`config.mk`:
```
export PLATFORM = asap7
export DESIGN_NAME = series_seq_ctrl
export DESIGN_NICKNAME = d
export VERILOG_FILES = /design/src/rtl/series_seq_ctrl.sv
export SDC_FILE = /design/constraint.sdc
export NUM_CORES = 1
export LEC_CHECK = 0
export BUFFER_PORTS_ARGS = -buffer_cell BUFx2_ASAP7_75t_R
export CORE_MARGIN = 2.5
export CORE_UTILIZATION = 46
export CORNER = TC
export CTS_BUF_LIST = BUFx8_ASAP7_75t_R
export DETAILED_ROUTE_END_ITERATION = 7
export PLACE_DENSITY = 0.72
export SYNTH_ARGS = -nofsm -noshare
export SYNTH_HDL_FRONTEND = slang
export SYNTH_SLANG_ARGS = --single-unit
```
`constraint.sdc`:
```
# times in ps, capacitances in fF
create_clock -name clk -period 300 [get_ports clk]
set_clock_uncertainty 15 [all_clocks]
set_input_delay 30 -clock clk [delete_from_list [all_inputs] [get_ports clk]]
set_output_delay 30 -clock clk [all_outputs]
set_load 5 [all_outputs]
```
`src/rtl/series_seq_ctrl.sv`:
```
// ---------------------------------------------------------------------------
// series_seq_ctrl
//   Sequencing controller for the iterative series-evaluation datapath
//   (x register, term register, result register).
//   This controller owns the iteration counter. It takes a run-time term
//   count and exposes the iteration index, which addresses the coefficient
//   ROM.
//
//   Run sequence:
//     IDLE -> ARM (while start held) -> LOADX -> {TERM, ACC} x N -> DONE -> IDLE
//   When N == 0 the run goes LOADX -> DONE directly.
//
// Parameters
//   CNT_W     width of the counter, n_terms and iter_idx (max N = 2^CNT_W-1)
//
// Ports
//   clk       system clock, all state on rising edge
//   rst       asynchronous active-high reset
//   start     run request, level, press-then-release
//   n_terms   term count, latched while in ARM
//   mul_ack   multiplier result valid (only with SERIES_MUL_WAIT_EN)
//   ready     idle, accepts start
//   busy      run in progress
//   done      one-cycle end-of-run pulse
//   initx/ldx, initt/ldt, initr/ldr   datapath register strobes
//   s         datapath select: 0 = multiply path, 1 = add path
//   iter_idx  current iteration index
//
// Build option
//   SERIES_MUL_WAIT_EN  TERM waits for mul_ack; ldt is then asserted only
//                       in the acknowledged TERM cycle.
// ---------------------------------------------------------------------------
module series_seq_ctrl #(
    parameter int CNT_W = 4
) (
    input  logic             clk,
    input  logic             rst,
    input  logic             start,
    input  logic [CNT_W-1:0] n_terms,
`ifdef SERIES_MUL_WAIT_EN
    input  logic             mul_ack,
`endif
    output logic             ready,
    output logic             busy,
    output logic             done,
    output logic             initx,
    output logic             ldx,
    output logic             initt,
    output logic             ldt,
    output logic             initr,
    output logic             ldr,
    output logic             s,
    output logic [CNT_W-1:0] iter_idx
);

    localparam logic [2:0] S_IDLE  = 3'd0;
    localparam logic [2:0] S_ARM   = 3'd1;
    localparam logic [2:0] S_LOADX = 3'd2;
    localparam logic [2:0] S_TERM  = 3'd3;
    localparam logic [2:0] S_ACC   = 3'd4;
    localparam logic [2:0] S_DONE  = 3'd5;

    logic [2:0]       r_state;
    logic [CNT_W-1:0] r_cnt;
    logic [CNT_W-1:0] r_n;
    logic             w_last;
    logic             w_term_go;

    // The terminal compare happens before the increment, so the counter
    // stops at N-1 and never wraps, even when N = 2^CNT_W-1.
    always_comb begin
        w_last = (r_cnt == (r_n - CNT_W'(1)));
    end

`ifdef SERIES_MUL_WAIT_EN
    always_comb begin
        w_term_go = mul_ack;
    end
`else
    always_comb begin
        w_term_go = 1'b1;
    end
`endif

    always_ff @(posedge clk or posedge rst) begin
        if (rst) begin
            r_state <= S_IDLE;
            r_cnt   <= '0;
            r_n     <= '0;
        end else begin
            case (r_state)
                S_IDLE: begin
                    if (start) r_state <= S_ARM;
                end
                S_ARM: begin
                    // n_terms is re-sampled every ARM cycle, so the value
                    // kept is the one seen in the last ARM cycle.
                    r_cnt <= '0;
                    r_n   <= n_terms;
                    if (!start) r_state <= S_LOADX;
                end
                S_LOADX: begin
                    r_state <= (r_n == '0) ? S_DONE : S_TERM;
                end
                S_TERM: begin
                    if (w_term_go) r_state <= S_ACC;
                end
                S_ACC: begin
                    if (w_last) begin
                        r_state <= S_DONE;
                    end else begin
                        r_cnt   <= r_cnt + CNT_W'(1);
                        r_state <= S_TERM;
                    end
                end
                S_DONE: begin
                    r_state <= S_IDLE;
                end
                default: begin
                    r_state <= S_IDLE;
                end
            endcase
        end
    end

    // Outputs are a Moore decode of the state. The exception is ldt, which
    // also depends on mul_ack in the wait build. Because the state register
    // resets asynchronously, the strobes drop as soon as rst is asserted.
    always_comb begin
        ready = (r_state == S_IDLE);
        busy  = (r_state != S_IDLE);
        done  = (r_state == S_DONE);
        initx = (r_state == S_ARM);
        initt = (r_state == S_ARM);
        initr = (r_state == S_ARM);
        ldx   = (r_state == S_LOADX);
        ldt   = (r_state == S_TERM) && w_term_go;
        ldr   = (r_state == S_ACC);
        s     = (r_state == S_ACC);
        iter_idx = r_cnt;
    end

endmodule

```
==> results of run 1 <==
area by class of cell:
class	count	area share, %
Multi-Input combinational cell	48	35.7
Sequential cell	11	29.1
Timing Repair Buffer	33	17.6
Tap cell	32	6.51
Inverter	12	3.76
Clock buffer	3	3.66
Tie cell	11	3.36
Clock inverter	1	0.305
tightest hold or removal path, stage by stage:
cell and delay [ps]:
BUFx2 15, BUFx2 17, INVx1 36
sequential cells by signal (all words and copies together), names as in the netlist:
| register | count |
|---|---|
| r_state | 3 |
| iter_idx | 4 |
| r_n | 4 |
path summary, 6_finish.rpt:
path / start / endpoint / slack [ps] / cells after the start
setup reg to reg: r_n[2] / iter_idx[2] / 5 / 5
max in group asynchronous: rst / r_state[1] / 242 / 3
min in group clk: start / r_state[1] / 10 / 3
setup / recovery: r_n[2] / iter_idx[2] / 5 / 5
hold reg to reg: r_n[0] / r_n[0] / 64 / 2
hold / removal: rst / r_state[0] / 8 / 3
per-stage QoR:
| stage | worst slack, ps | power, mW | instance area [um2] | std cells |
|---|---|---|---|---|
| final | 4.82 | 0.319 | 14.3 | 151 |
| after global routing | 0.413 | 0.331 | 14.3 | 151 |
| after CTS | 3.70 | 0.318 | 14.2 | 150 |
| after detailed placement | 3.87 | 0.266 | 13.3 | 141 |
| after global placement | 7.61 | 0.264 | 13.3 | 141 |
| after floorplan | 12.3 | 0.225 | 10.7 | 87 |
cell families after synthesis:
kind of cell / count (synthesis)
AND/OR/NAND/NOR: 26
AO/OA/AOI/OAI: 18
buffers and inverters: 17
flip-flops: 11
XOR/XNOR: 4
other: 1
layer usage:
| layer | vias to the layer above | wire length (um) | part of all wire (%) |
|---|---|---|---|
| M6 | 0 | 0 | 0 |
| M4 | 19 | 24 | 10 |
| M5 | 0 | 11 | 4.7 |
| M2 | 439 | 79 | 34 |
| M7 | - | 0 | 0 |
| M1 | 329 | - | - |
| M3 | 42 | 117 | 50 |
cell usage after synthesis (all sizes together):
cell type  instances  area, um2
OA211              1      0.117
AND2               2      0.233
DFFASRHQN         11       4.17
XNOR2              3      0.525
AO221              2      0.321
AO21               5      0.437
OA21               4      0.408
AND5               1      0.117
OAI22              2      0.292
AO32               2      0.233
XOR2               1      0.160
OAI21              1      0.117
NOR2               1     0.0875
INV               12      0.539
OR3                3      0.262
AOI21              1      0.117
NAND2              7      0.612
TIEHI              1     0.0437
OR4                1      0.117
AND3              11      0.962
BUF                5      0.423
what timing repair did:
action                                 CTS  global route
endpoints found under the hold margin   15             0
setup endpoints to repair                0             1
hold buffers                             5             0
setup buffers                            0             1
power groups by stage:
stage          sequential [mW]  combinational, mW  clock, mW
2_1_floorplan           0.0819              0.143          0
3_3_place_gp            0.0769              0.187          0
3_5_place_dp            0.0772              0.189          0
4_1_cts                 0.0766              0.190     0.0513
5_1_grt                 0.0770              0.201     0.0532
6_report                0.0754              0.193     0.0504
cell usage in the layout (no fill, tap or decap), drive strengths merged, types with 2 or more instances in the layout:
cell type,n
AO32,2
BUF,36
INV,13
NAND2,7
XNOR2,3
OAI22,2
AND2,2
OR3,3
AO221,2
DFFASRHQN,11
TIEHI,11
AND3,11
OA21,4
AO21,5
==> flow_metrics.py, run 1 <==
metrics = {
    "global_route": {
        "m4_usage_pct": 1.88,
        "globalRoute.totalOverflow": 0,
        "grtUsagem3_pct": 5.86,
        "top_usage_layer": "M2",
        "grt_pass1_vias": 774,
        "grt_max_degree": 12,
        "grt_usage_pct": 3.11,
        "m2_usage_pct": 5.96,
        "grt_pass1_wl_um": 369,
    },
    "cts": {
        "cts_buffers": 3,
        "clock_latency_ps": 43,
        "cts_tree": "built",
        "htreeDepth": 1,
        "clock_path_buffers": 2,
        "numClockSinks": 11,
        "root_buffer": "BUFx8",
        "cts.reportedPaths.clkPinSlew_ps": 11,
        "cts-resized-gates": 0,
    },
    "die": {
        "dieArea_um2": 94.7,
        "fp.coreArea_um2": 20.1,
        "die_w_um": 9.73,
        "rows": 16,
        "pin_count": 21,
        "die_height_um": 9.73,
        "start_util_pct": 51.3,
    },
    "timing": {
        "slew_violations": 0,
        "fmax_ghz": 3.39,
        "tns_ps": 0,
        "hold_violations": 0,
        "finalCritPeriodShare_pct": 98.4,
        "rsz0062_at_grt": "no",
        "timing.hold.ws_ps": 7.79,
        "slew_headroom_pct": 71.7,
        "min_period_ps": 295,
        "worst_pin_slew_ps": 90.5,
        "setup_viol": 0,
    },
    "setup_path": {
        "slowest_delay_ps": 75,
        "critPathTopFamily": "compound AO/OA/AOI/OAI gates",
        "arrival_ps": 306,
        "critPathCaptureType": "register",
        "cpMaxStageDelayCell": "DFFASRHQNx1",
        "worst-endpoint-required_ps": 311,
        "crit_buf_inv": 0,
        "crit_fanout": 6,
        "cp-start-kind": "register",
        "worstPathCellList": "XNOR2x1 -> AO32x1 -> OR4x2 -> AOI21x1 -> AO221x2",
        "critPathKind": "register to register",
    },
    "power": {
        "p_int_mw": 0.178,
        "p_clk_share_pct": 15.8,
        "powerDensity_mw_per_mm2": 22200,
        "p_leak_nw": 10.9,
        "p_comb_share_pct": 60.5,
        "p_sw_mw": 0.141,
        "ir_drop_mv": 6.17,
        "netSwitchingFraction_pct": 44.3,
        "seqPwrFrac_pct": 23.7,
    },
    "cells_and_area": {
        "fillers": 122,
        "final_util_pct": 71.4,
        "nNetsFinal": 127,
        "drive_gt1_share_pct": 40.3,
        "multi_input_area_um2": 5.12,
        "final-seq-area_um2": 4.17,
        "area_delta_synth_final_pct": 39.2,
        "diodes": 0,
    },
    "job": {
        "max_cap_violations": 0,
    },
    "logic_synthesis": {
        "synth_compound_area_share_pct": 19.8,
        "synth-adder-area-share_pct": 0,
        "avgSynthCellArea_um2": 0.134,
        "yosys_warnings": 1,
        "yosys.area_share.simple_pct": 23.2,
        "ys_ff_latch": 11,
        "yosysUniqueCellTypes": 25,
        "synth_comb_area_leader": "simple AND/OR/NAND/NOR gates",
        "netlist_area_um2": 10.3,
        "syn_inst": 77,
        "ys_seq_area_share_pct": 40.5,
        "synth_xor_area_share_pct": 6.66,
    },
    "route": {
        "drc_errors": 0,
        "drtIter0Drc": 5,
        "wl_per_cell_um": 1.54,
        "dr.pass1.iters": 4,
        "ant_nets": 0,
        "viasPerCell": 5.49,
        "routed_wl_um": 232,
        "dr_total_vias": 829,
    },
    "min_path": {
        "min_path_type": "primary input to asynchronous set/reset pin",
    },
    "run_status": {
        "outcome": "complete, no violations",
    },
    "placed_design": {
        "io_buffers": 20,
        "dpl.hpwl_um": 188,
        "place_congestion": 0.456,
    },
}
Power figures use the tool's default switching activity.
==> inputs of run 2 (changes only) <==
- REMOVE_ABC_BUFFERS: unset -> 1
==> run 2 against run 1 <==
  * Fmax grew 1.4%
  * Final area grew 1.8%
  * Critical path depth is the same
  * Critical endpoint unchanged
  * Combinational power grew 4%
  * Via count grew 1.4%
  * Sequential power is essentially flat
  * Non-clock buffer count grew 3
==> flow_metrics.py, run 2 (synthesis gave the netlist of run 1 again) <==
metrics = {
    "cts": {
        "cts.reportedPaths.clkPinSlew_ps": 12,
        "numClockSinks": 11,
        "cts-resized-gates": 0,
        "cts_tree": "built",
        "root_buffer": "BUFx8",
        "clock_latency_ps": 43,
        "cts_buffers": 3,
        "htreeDepth": 1,
        "clock_path_buffers": 2,
    },
    "die": {
        "dieArea_um2": 94.7,
        "rows": 16,
        "pin_count": 21,
        "die_w_um": 9.73,
        "start_util_pct": 51.3,
        "die_height_um": 9.73,
        "fp.coreArea_um2": 20.1,
    },
    "placed_design": {
        "io_buffers": 20,
        "place_congestion": 0.464,
        "dpl.hpwl_um": 184,
        "placedCellCount": 141,
        "dpl_cell_area_um2": 13.3,
    },
    "route": {
        "dr_total_vias": 841,
        "wl_m4_um": 19,
        "dr.pass1.iters": 3,
        "routed_wl_um": 232,
        "wl_per_cell_um": 1.51,
        "drc_errors": 0,
        "viasPerCell": 5.46,
        "dr_wl_m3_um": 115,
        "ant_nets": 0,
        "wl_m2_um": 83,
        "drtIter0Drc": 12,
    },
    "timing": {
        "worst_pin_slew_ps": 96.9,
        "rsz0062_at_grt": "no",
        "slew_violations": 0,
        "tns_ps": 0,
        "finalCritPeriodShare_pct": 97.0,
        "setup_viol": 0,
        "min_period_ps": 291,
        "slew_headroom_pct": 69.7,
        "fmax_ghz": 3.44,
        "hold_violations": 0,
    },
    "setup_path": {
        "crit_fanout": 6,
        "cpMaxStageDelayCell": "DFFASRHQNx1",
        "regToRegSetupSlack_ps": 9,
        "crit_buf_inv": 0,
        "arrival_ps": 302,
        "worstPathCellList": "XNOR2x1 -> AO32x1 -> OR4x2 -> AOI21x1 -> AO221x2",
        "worst-endpoint-required_ps": 311,
        "startpoint": "r_n[1]",
        "critPathCaptureType": "register",
        "r2r_end": "iter_idx[2]",
        "reg2reg_depth": 5,
        "timing.rr.start": "r_n[1]",
        "critPathKind": "register to register",
        "critPathTopFamily": "compound AO/OA/AOI/OAI gates",
        "cp-start-kind": "register",
        "slowest_delay_ps": 75,
    },
    "cells_and_area": {
        "final_common_cell": "BUFx2",
        "multi_input_area_um2": 5.12,
        "final_area_um2": 14.6,
        "fillers": 110,
        "diodes": 0,
        "final_cells": 154,
        "final_cell_mix": "BUFx2, INVx1",
        "nNetsFinal": 130,
        "final-seq-area_um2": 4.17,
        "drive_gt1_share_pct": 41.8,
        "area_delta_synth_final_pct": 41.8,
    },
    "min_path": {
        "min_path_type": "primary input to asynchronous set/reset pin",
    },
    "global_route": {
        "globalRoute.totalOverflow": 0,
        "grt_pass1_wl_um": 353,
        "grt_pass1_vias": 745,
        "grt_max_degree": 12,
        "grt_usage_pct": 2.91,
    },
    "job": {
        "max_cap_violations": 0,
    },
    "power": {
        "powerDensity_mw_per_mm2": 22300,
        "power_mw": 0.326,
        "ir_drop_mv": 7.60,
        "p_leak_nw": 11.4,
    },
    "run_status": {
        "outcome": "complete, no violations",
    },
}
[run 2: power breakdown]
group | switching, mW | leakage [nW] | internal [mW] | total [mW]
clock | 0.0161 | 0.742 | 0.0344 | 0.0505
sequential | 0.0163 | 1.82 | 0.0590 | 0.0753
combinational | 0.110 | 8.83 | 0.0898 | 0.200
total | 0.143 | 11.4 | 0.183 | 0.326
[run 2: what timing repair did]
action / 4_1_cts / 5_1_grt
hold endpoints to repair: 15 / 0
hold buffers: 5 / 0
setup buffers: 0 / 4
setup endpoints to repair: 0 / 1
[run 2: through the flow]
stage	hold slack [ps]	utilization, %	setup slack [ps]
floorplan	16.6	-	-48.6
global placement	39.3	66.4	8.63
detailed placement	40.5	66.4	4.35
CTS	9.36	71.0	4.05
global route	10.2	72.7	1.12
finish	9.81	72.7	8.98
[run 2: how the worst max path moves through the flow]
| stage | to | slack [ps] | depth (start not counted) |
|---|---|---|---|
| 2_1_floorplan | iter_idx[2] | -49 | 5 |
| 3_3_place_gp | iter_idx[2] | 9 | 5 |
| 3_5_place_dp | iter_idx[2] | 4 | 5 |
| 4_1_cts | iter_idx[2] | 4 | 5 |
| 5_1_grt | iter_idx[2] | 1 | 5 |
| 6_report | iter_idx[2] | 9 | 5 |
[run 2: tightest hold or removal path, stage by stage]
cell,delay (ps)
BUFx2,15
BUFx2,17
INVx1,39
[run 2: cell type report]
type / instances / area share, %
clock buffers: 3 / 3.60
tie cells: 11 / 3.30
well taps: 32 / 6.39
inverters: 12 / 3.70
repair buffers: 36 / 19.1
clock inverters: 1 / 0.300
multi-input cells: 48 / 35.1
flip-flops and latches: 11 / 28.6
[run 2: routing by layer]
metal	global-route usage [%]	vias up	share of wire [%]
M1	-	334	-
M2	6.03	442	36
M3	5.33	45	50
M4	1.63	20	8.2
M5	1.22	0	5.6
M6	0	0	0
M7	0	-	0
==> inputs of run 3 (changes only) <==
- CAP_MARGIN: unset -> 20
- CELL_PAD_IN_SITES_DETAIL_PLACEMENT: unset -> 2
- CELL_PAD_IN_SITES_GLOBAL_PLACEMENT: unset -> 2
- CORE_UTILIZATION: 46 -> 34
- PLACE_DENSITY: 0.72 -> unset
- PLACE_DENSITY_LB_ADDON: unset -> 0.1
==> run 3 against run 2 <==
  * Critical path depth is the same
  * Highest routed layer unchanged
  * Final area grew 3.0%
  * Flip-flop and latch count is the same
==> flow_metrics.py, run 3 (synthesis gave the netlist of run 1 again) <==
metrics = {
    "route": {
        "dr.pass1.iters": 2,
        "routed_wl_um": 316,
        "wl_per_cell_um": 1.94,
        "drtIter0Drc": 9,
        "dr_total_vias": 857,
        "ant_nets": 0,
        "viasPerCell": 5.26,
        "drc_errors": 0,
    },
    "timing": {
        "slew_violations": 0,
        "min_period_ps": 299,
        "rsz0062_at_grt": "yes",
        "setup_viol": 0,
        "worst_pin_slew_ps": 96.6,
        "tns_ps": 0,
        "fmax_ghz": 3.35,
        "hold_violations": 0,
        "setup_ws_ps": 1.14,
        "finalCritPeriodShare_pct": 99.6,
        "slew_headroom_pct": 69.8,
    },
    "setup_path": {
        "cpMaxStageDelayCell": "DFFASRHQNx1",
        "crit_fanout": 6,
        "worst-endpoint-required_ps": 311,
        "critPathKind": "register to register",
        "cp-start-kind": "register",
        "slowest_delay_ps": 78,
        "critPathCaptureType": "register",
        "worstPathCellList": "XNOR2x1 -> AO32x1 -> OR4x2 -> AOI21x1 -> AO221x2",
        "arrival_ps": 309,
    },
    "die": {
        "die_height_um": 10.5,
        "start_util_pct": 36.8,
        "fp.coreArea_um2": 28.0,
        "rows": 19,
        "dieArea_um2": 110,
        "die_w_um": 10.5,
        "pin_count": 21,
    },
    "cells_and_area": {
        "multi_input_area_um2": 5.12,
        "nNetsFinal": 133,
        "final-seq-area_um2": 4.17,
        "fillers": 208,
        "area_delta_synth_final_pct": 46.0,
        "final_common_cell": "BUFx2",
        "drive_gt1_share_pct": 43.2,
        "diodes": 0,
        "final_cells": 163,
        "final_area_um2": 15.0,
        "final_cell_mix": "BUFx2, BUFx3, INVx1",
    },
    "cts": {
        "htreeDepth": 1,
        "cts-resized-gates": 0,
        "cts_buffers": 3,
        "root_buffer": "BUFx8",
        "clock_path_buffers": 2,
        "clock_latency_ps": 43,
        "cts.reportedPaths.clkPinSlew_ps": 12,
        "cts_tree": "built",
        "numClockSinks": 11,
    },
    "placed_design": {
        "dpl_cell_area_um2": 13.7,
        "place_congestion": 0.467,
        "dpl.hpwl_um": 238,
        "placedCellCount": 149,
        "io_buffers": 20,
        "pre_cts_ws_ps": -0.637,
    },
    "global_route": {
        "grt_pass1_wl_um": 450,
        "grt_usage_pct": 3.24,
        "grt_max_degree": 12,
        "globalRoute.totalOverflow": 0,
        "grt_pass1_vias": 893,
    },
    "run_status": {
        "outcome": "complete, no violations",
    },
    "power": {
        "p_leak_nw": 11.8,
        "powerDensity_mw_per_mm2": 22500,
        "ir_drop_mv": 7.38,
    },
    "job": {
        "max_cap_violations": 0,
    },
    "min_path": {
        "min_path_type": "primary input to register",
    },
}
## run 3: worst max-delay path, delay by kind of cell (launching register included)
kind | cells | cell delay (ps)
XOR/XNOR | 1 | 34
AO/OA/AOI/OAI | 3 | 95
AND/OR/NAND/NOR | 1 | 58
flip-flops | 1 | 78
## run 3: stage by stage
step,util (%),power [mW],hold slack [ps]
after floorplan,-,0.214,16.6
after global placement,48.8,0.267,39.6
after detailed placement,48.8,0.271,42.2
after CTS,52.5,0.327,10.3
after global routing,53.7,0.350,11.4
final,53.7,0.338,10.7
## run 3: layout make-up
cell class	count	area share (%)
tie	11	3.20
inverter	12	3.59
clock inverter	1	0.291
timing repair buffer	39	20.3
tap	38	7.37
sequential	11	27.7
multi-input combinational	48	34.0
clock buffer	3	3.49
## run 3: metal layers
metal	global-route usage, %	wire length (um)
M2	5.61	113
M3	6.75	159
M4	1.89	26
M5	1.54	16
M6	0	0
M7	0	0
## run 3: power breakdown
| part | switching (mW) | internal (mW) |
|---|---|---|
| sequential | 0.0165 | 0.0590 |
| clock | 0.0175 | 0.0345 |
| combinational | 0.116 | 0.0948 |
## run 3: final timing paths
| kind | start | endpoint | slack, ps | cells after the start |
|---|---|---|---|---|
| setup / recovery | r_n[1] | iter_idx[2] | 1 | 5 |
| hold / removal | start | r_state[1] | 11 | 3 |
| setup reg to reg | r_n[1] | iter_idx[2] | 1 | 5 |
| hold reg to reg | r_n[0] | r_n[0] | 66 | 2 |
| max in group asynchronous | rst | r_state[2] | 239 | 3 |
| min in group asynchronous | rst | r_n[3] | 12 | 3 |
## run 3: timing repair
action	in CTS	in global routing
pin swaps	1	3
endpoints found under the setup margin	1	4
hold buffers	5	0
hold endpoints to repair	15	0
setup buffers	1	4
